File: config.mk
export PLATFORM = ihp-sg13g2
export DESIGN_NAME = wallace_dot_accumulator
export DESIGN_NICKNAME = d
export VERILOG_FILES = /design/src/rtl/wallace_dot_accumulator.sv
export SDC_FILE = /design/constraint.sdc
export NUM_CORES = 1
export LEC_CHECK = 0
export BUFFER_PORTS_ARGS = -buffer_cell sg13g2_buf_2
export CAP_MARGIN = 20
export CORE_UTILIZATION = 50
export CTS_CLUSTER_DIAMETER = 120
export DETAILED_ROUTE_END_ITERATION = 6
export PLACE_DENSITY = 0.8
export SYNTH_ARGS = -nofsm -noshare
export SYNTH_HDL_FRONTEND = slang
export SYNTH_SLANG_ARGS = --single-unit
File: constraint.sdc
create_clock -name clk -period 2 [get_ports clk]
set_input_delay 0.3 -clock clk [delete_from_list [all_inputs] [get_ports clk]]
set_output_delay 0.3 -clock clk [all_outputs]
set_load 0.01 [all_outputs]
File: src/rtl/wallace_dot_accumulator.sv
// wallace_dot_accumulator: sums VEC_LEN unsigned products per vector and presents each result over valid/ready.
// Define WALLACE_ACC_SATURATE_EN to saturate at 2^ACC_W-1 instead of wrapping.
module wallace_dot_accumulator #(
    parameter int PROD_W  = 16,
    parameter int ACC_W   = 19,
    parameter int VEC_LEN = 8,
    localparam int CW     = $clog2(VEC_LEN + 1)
) (
    input  logic              clk,
    input  logic              rst,
    input  logic              clear,
    input  logic [PROD_W-1:0] p_in,
    input  logic              p_valid,
    output logic              p_ready,
    output logic [ACC_W-1:0]  acc_out,
    output logic              out_valid,
    input  logic              out_ready,
    output logic              overflow,
    output logic [CW-1:0]     count
);
    typedef enum logic {ACCUM, HOLD} state_t;
    state_t state;
    logic [ACC_W-1:0] acc;
    logic ovf_int;
    logic [ACC_W:0] sum;
    logic [ACC_W-1:0] nxt;
    logic accept, last;
    assign p_ready = (state == ACCUM) && !clear;
    assign accept  = p_valid && p_ready;
    assign last    = count == CW'(VEC_LEN - 1);
    assign sum     = {1'b0, acc} + (ACC_W + 1)'(p_in);
`ifdef WALLACE_ACC_SATURATE_EN
    assign nxt = sum[ACC_W] ? '1 : sum[ACC_W-1:0];
`else
    assign nxt = sum[ACC_W-1:0];
`endif
    always_ff @(posedge clk or posedge rst) begin
        if (rst) begin
            state     <= ACCUM;
            acc       <= '0;
            count     <= '0;
            ovf_int   <= 1'b0;
            acc_out   <= '0;
            out_valid <= 1'b0;
            overflow  <= 1'b0;
        end else if (clear) begin
            state     <= ACCUM;
            acc       <= '0;
            count     <= '0;
            ovf_int   <= 1'b0;
            out_valid <= 1'b0;
            overflow  <= 1'b0;
        end else if (state == ACCUM) begin
            if (accept && last) begin
                acc_out   <= nxt;
                overflow  <= ovf_int | sum[ACC_W];
                out_valid <= 1'b1;
                acc       <= '0;
                count     <= '0;
                ovf_int   <= 1'b0;
                state     <= HOLD;
            end else if (accept) begin
                acc     <= nxt;
                count   <= count + CW'(1);
                ovf_int <= ovf_int | sum[ACC_W];
            end
        end else if (out_ready) begin
            out_valid <= 1'b0;
            state     <= ACCUM;
        end
    end
endmodule

==> impl_metrics.py, run 1 <==
metrics = {
    "power_and_ir_drop": {
        "total_power_w": 0.00219,
        "p_leak_nw": 317,
        "peakVddDrop_v": 0.00436,
        "powerDensity_nw_per_um2": 359,
    },
    "worst_setup_path": {
        "endpoint_kind": "flip-flop",
        "path_class": "flip-flop to flip-flop",
        "cp.arrival_ps": 1890,
        "required_ps": 2120,
        "cp_max_fo": 7,
        "startpoint_type": "flip-flop",
    },
    "timing": {
        "max_freq_ghz": 0.565,
        "finalClockSkew_ps": 8.49,
        "finalSetupTns_ps": 0,
        "rsz0062_at_grt": "no",
        "drv_fanout": 0,
        "period_share_pct": 88.6,
        "hold_viol_final": 0,
        "worst_slack_ps": 229,
        "max_slew_margin_pct": 85.0,
        "slew_viol_final": 0,
        "setup_viol_count_final": 0,
        "worst_pin_slew_ps": 377,
        "fin_crit_ps": 1770,
    },
    "placed_design": {
        "place_area_um2": 5960,
        "hpwl_mm": 8.28,
        "port_buffers": 46,
        "place_congestion": 0.504,
        "dpl_worst_slack_ps": 114,
    },
    "floorplanning": {
        "die_w_um": 141,
        "dieArea_um2": 19800,
        "die_h_um": 141,
        "core_area_um2": 10800,
        "io-pin-count": 47,
        "num_rows": 27,
        "initial_core_util_pct": 52.0,
        "taps": 0,
    },
    "clock_tree": {
        "post-cts-setup-buffer-count": 0,
        "cts_tree": "done",
        "cts_made_buffers": 9,
        "htreeDepth": 3,
        "clock_latency_ps": 230,
        "numClockSinks": 46,
        "clockBufferDepth": 2,
        "cts_resized": 0,
        "cts_hold_buffers": 0,
        "clk_pin_slew_ps": 40,
        "cts-root-buf": "buf_4",
    },
    "grt": {
        "grt_pass1_wl_mm": 17.2,
        "grt_antenna_before_repair": 0,
        "first_global_vias": 2831,
        "grt_max_degree": 9,
        "overflow": 0,
        "grt_usage_pct": 7.47,
    },
    "routing": {
        "wl_metal3_mm": 4.65,
        "firstDrtPassIters": 4,
        "wl_metal4_um": 563,
        "first_iter_violations": 202,
        "drc": 0,
        "vias": 2810,
        "routedWlPerCell_um": 23.4,
        "ant_nets": 0,
        "wl_mm": 10.4,
        "avgViaCountPerCell": 6.33,
        "wl_metal2_mm": 5.16,
    },
    "finish": {
        "final_common_cell": "o21ai_1",
        "final_core_util_pct": 56.6,
        "fin_area_um2": 6110,
        "num_antenna_cells": 0,
        "syn_to_final_growth_pct": 8.93,
        "nFillCells": 618,
        "final_cell_mix": "58 x o21ai_1, 57 x nand2_1, 46 x dfrbpq_1, 46 x buf_2, 29 x xnor2_1",
        "drive_above_1_share_pct": 13.7,
        "final_nets": 465,
    },
    "yosys": {
        "yosys_warnings": 1,
        "synth.avg_cell_area_um2": 14.7,
        "syn_area_um2": 5600,
        "seq_area_frac_synth_pct": 40.2,
        "ys_types": 33,
        "synthesis.nets": 401,
        "syn-instance-count": 380,
        "ys_seq_elements": 46,
    },
    "min_path": {
        "hold_class": "input port to flip-flop",
    },
    "job": {
        "maxCapViolCount": 0,
    },
    "status": {
        "run_status": "completed",
    },
}
[cells in the mapped netlist]
| cell type | number | area [um2] |
|---|---|---|
| nand2b_1 | 4 | 36.3 |
| o21ai_1 | 58 | 526 |
| inv_1 | 16 | 87.1 |
| nand3b_1 | 2 | 25.4 |
| mux2_1 | 6 | 109 |
| buf_1 | 10 | 72.6 |
| xor2_1 | 8 | 116 |
| or4_1 | 1 | 14.5 |
| or2_2 | 1 | 10.9 |
| a21o_1 | 14 | 178 |
| dfrbpq_1 | 46 | 2250 |
| nand3_1 | 11 | 99.8 |
| or3_2 | 1 | 14.5 |
| nor4_1 | 2 | 21.8 |
| and3_1 | 2 | 25.4 |
| nor2_1 | 23 | 167 |
| nor3_2 | 2 | 32.7 |
| a221oi_1 | 10 | 145 |
| a22oi_1 | 8 | 86.8 |
| buf_8 | 5 | 118 |
| a21oi_1 | 13 | 118 |
| nor2_2 | 2 | 21.8 |
| and4_1 | 1 | 14.5 |
| nand4_1 | 5 | 54.4 |
| buf_4 | 3 | 43.5 |
| nand2_1 | 57 | 414 |
| nor3_1 | 15 | 136 |
| buf_2 | 3 | 27.2 |
| or3_1 | 4 | 50.8 |
| or2_1 | 5 | 45.4 |
| nor2b_1 | 2 | 18.1 |
| and2_1 | 11 | 99.8 |
| xnor2_1 | 29 | 421 |
[layer usage]
layer / up-vias / part of all wire, % / track usage [%]
Metal3: 88 / 45 / 12.1
Metal5: - / 0 / 0
Metal4: 0 / 5.4 / 0.258
Metal1: 1480 / - / -
Metal2: 1242 / 50 / 18.3
[sequential cells by signal, indices dropped and copies added (netlist names)]
register and cells:
acc 19, acc_out 19, count 4, out_valid 1, overflow 1, ovf_int 1
state 1
[power breakdown]
part	switching, W	internal (W)
Clock	0.000205	0.000169
Sequential	0.0000579	0.00132
Combinational	0.000253	0.000184
[kinds of logic after synthesis]
family | share of synthesized area, %
mux | 1.94
flops | 40.2
compound gates | 18.8
buf+inv | 6.22
xor+xnor | 9.58
simple gates | 23.2
[area by class of cell]
| type | instances | area (um2) | share of cell area (%) |
|---|---|---|---|
| multi-input combinational | 297 | 3000 | 49.2 |
| clock buffer | 9 | 131 | 2.14 |
| timing repair buffer | 74 | 621 | 10.2 |
| inverter | 16 | 87.1 | 1.43 |
| sequential | 46 | 2250 | 36.9 |
| clock inverter | 2 | 10.9 | 0.178 |
[worst paths after layout]
kind,from,endpoint,slack (ps),cells after the start
worst max-delay path,acc[1],acc[18],230,9
worst max register to register,acc[1],acc[18],230,9
min in group asynchronous,rst,acc_out[14],400,2
worst min register to register,acc_out[16],acc_out[16],280,2
worst min-delay path,out_ready,state,220,2
max in group asynchronous,rst,acc[8],1050,4
[metrics by stage]
| stage | hold slack (ps) | instances |
|---|---|---|
| after detailed placement | 275 | 433 |
| after CTS | 214 | 444 |
| after floorplan | 269 | 380 |
| final | 224 | 444 |
| after global routing | 206 | 444 |
| after global placement | 271 | 433 |
[worst max-delay path: stages, from the launching register on]
cell      delay (ps)
dfrbpq_1         260
nand3_1          140
and4_1           130
a221oi_1         230
nor3_2           110
nor2_1           130
a221oi_1         170
or3_1            240
a21o_1           140
a21o_1           110
Power figures use the tool's default switching activity.
==> inputs of run 2 (changes only) <==
Settings changed: BUFFER_PORTS_ARGS -buffer_cell sg13g2_buf_2 to default, DONT_BUFFER_PORTS from default to 1, PLACE_DENSITY 0.8 to 0.75.
==> impl_metrics.py, run 2 (synthesized netlist as in run 1, its figures left out) <==
metrics = {
    "finish": {
        "final_nets": 412,
        "layoutNonFillerInstCount": 391,
        "reg_top3": "acc (19), acc_out (19), count (4)",
        "num_antenna_cells": 0,
        "final_cell_mix": "58 x o21ai_1, 57 x nand2_1, 46 x dfrbpq_1",
        "drive_above_1_share_pct": 4.09,
        "final_common_cell": "o21ai_1",
        "nFillCells": 636,
        "final_core_util_pct": 52.3,
        "syn_to_final_growth_pct": 0.615,
    },
    "worst_setup_path": {
        "worst_path_max_delay_cell": "dfrbpq_1",
        "reg2reg_depth": 9,
        "required_ps": 2120,
        "slowest_delay_ps": 270,
        "path_class": "flip-flop to flip-flop",
        "startpoint_type": "flip-flop",
        "cpMostUsedCell": "a221oi_1",
        "cp.arrival_ps": 1920,
        "crit_chain": "xnor2_1 > nor3_1 > a221oi_1 > a221oi_1 > nor3_2 > a21o_1 > nand4_1 > o21ai_1 > mux2_1",
        "worst-path-buf-inv": 0,
        "cp_top_family": "compound AO/OA/AOI/OAI gates",
        "endpoint_kind": "flip-flop",
        "worstSetupPathDepth": 9,
        "cp_max_fo": 7,
    },
    "placed_design": {
        "dpl.cell_count": 380,
        "port_buffers": 0,
        "place_congestion": 0.455,
        "dpl_worst_slack_ps": 217,
        "hpwl_mm": 8.09,
    },
    "timing": {
        "finalClockSkew_ps": 8.52,
        "slew_viol_final": 0,
        "worst_pin_slew_ps": 349,
        "hold_viol_final": 0,
        "setup_viol_count_final": 0,
        "finalSetupTns_ps": 0,
        "drv_fanout": 0,
        "rsz0062_at_grt": "no",
        "worst_slack_ps": 204,
        "period_share_pct": 89.8,
        "max_freq_ghz": 0.557,
        "fin_crit_ps": 1800,
        "max_slew_margin_pct": 86.1,
    },
    "clock_tree": {
        "cts_resized": 0,
        "numClockSinks": 46,
        "clock_latency_ps": 230,
        "cts_made_buffers": 9,
        "cts_tree": "done",
        "clk_pin_slew_ps": 50,
        "post-cts-setup-buffer-count": 0,
        "cts-root-buf": "buf_4",
        "clockBufferDepth": 2,
        "htreeDepth": 3,
        "cts_hold_buffers": 0,
    },
    "routing": {
        "vias": 2586,
        "first_iter_violations": 123,
        "drc": 0,
        "ant_nets": 0,
        "wl_mm": 10.3,
        "avgViaCountPerCell": 6.61,
        "routedWlPerCell_um": 26.4,
        "firstDrtPassIters": 4,
    },
    "floorplanning": {
        "num_rows": 27,
        "initial_core_util_pct": 52.0,
        "io-pin-count": 47,
        "die_w_um": 141,
        "taps": 0,
        "dieArea_um2": 19800,
        "core_area_um2": 10800,
        "die_h_um": 141,
    },
    "grt": {
        "grt_pass1_wl_mm": 16.4,
        "grt_usage_pct": 7.24,
        "grt_antenna_before_repair": 0,
        "grt_max_degree": 14,
        "overflow": 0,
        "first_global_vias": 2549,
    },
    "min_path": {
        "hold_class": "input port to flip-flop",
        "whs_path_depth": 1,
    },
    "power_and_ir_drop": {
        "peakVddDrop_v": 0.00334,
        "powerDensity_nw_per_um2": 381,
        "p_leak_nw": 339,
    },
    "status": {
        "run_status": "completed",
    },
    "job": {
        "maxCapViolCount": 0,
    },
}
-- run 2: changes by cell type in the layout (fill, tap and decap cells not counted) --
cell / previous run / this run
buf_2: 46 / 1
buf_1: 28 / 20
-- run 2: path summary, 6_finish.rpt --
path                                     to     from  slack, ps
max in group asynchronous       acc_out[11]      rst       1200
worst max-delay path                acc[12]   acc[4]        200
worst min-delay path                 acc[0]    clear        120
worst min register to register      ovf_int  ovf_int        310
min in group asynchronous            acc[1]      rst        300
worst max register to register      acc[12]   acc[4]        200
-- run 2: layout make-up --
type | instances | area, um2 | share of cell area [%]
clock inverter | 2 | 10.9 | 0.193
sequential | 46 | 2250 | 40.0
timing repair buffer | 21 | 154 | 2.73
multi-input combinational | 297 | 3000 | 53.2
clock buffer | 9 | 131 | 2.32
inverter | 16 | 87.1 | 1.54
-- run 2: per-stage QoR --
step                hold slack [ps]  instance area [um2]  power, W
detailed placement              291                 5500   0.00179
global route                   93.3                 5640   0.00225
floorplan                       269                 5600   0.00174
CTS                             109                 5640   0.00216
global placement                287                 5500   0.00178
finish                          118                 5640   0.00215
-- run 2: per-layer routing --
| metal | GRT usage [%] | vias to the layer above | wire length (um) |
|---|---|---|---|
| Metal1 | - | 1372 | - |
| Metal2 | 18.4 | 1172 | 5500 |
| Metal3 | 11.4 | 39 | 4560 |
| Metal4 | 0 | 3 | 234 |
| Metal5 | 0 | - | 22 |
-- run 2: power by group --
part	internal, W	switching [W]
Sequential	0.00132	0.0000570
Clock	0.000168	0.000200
Combinational	0.000168	0.000233
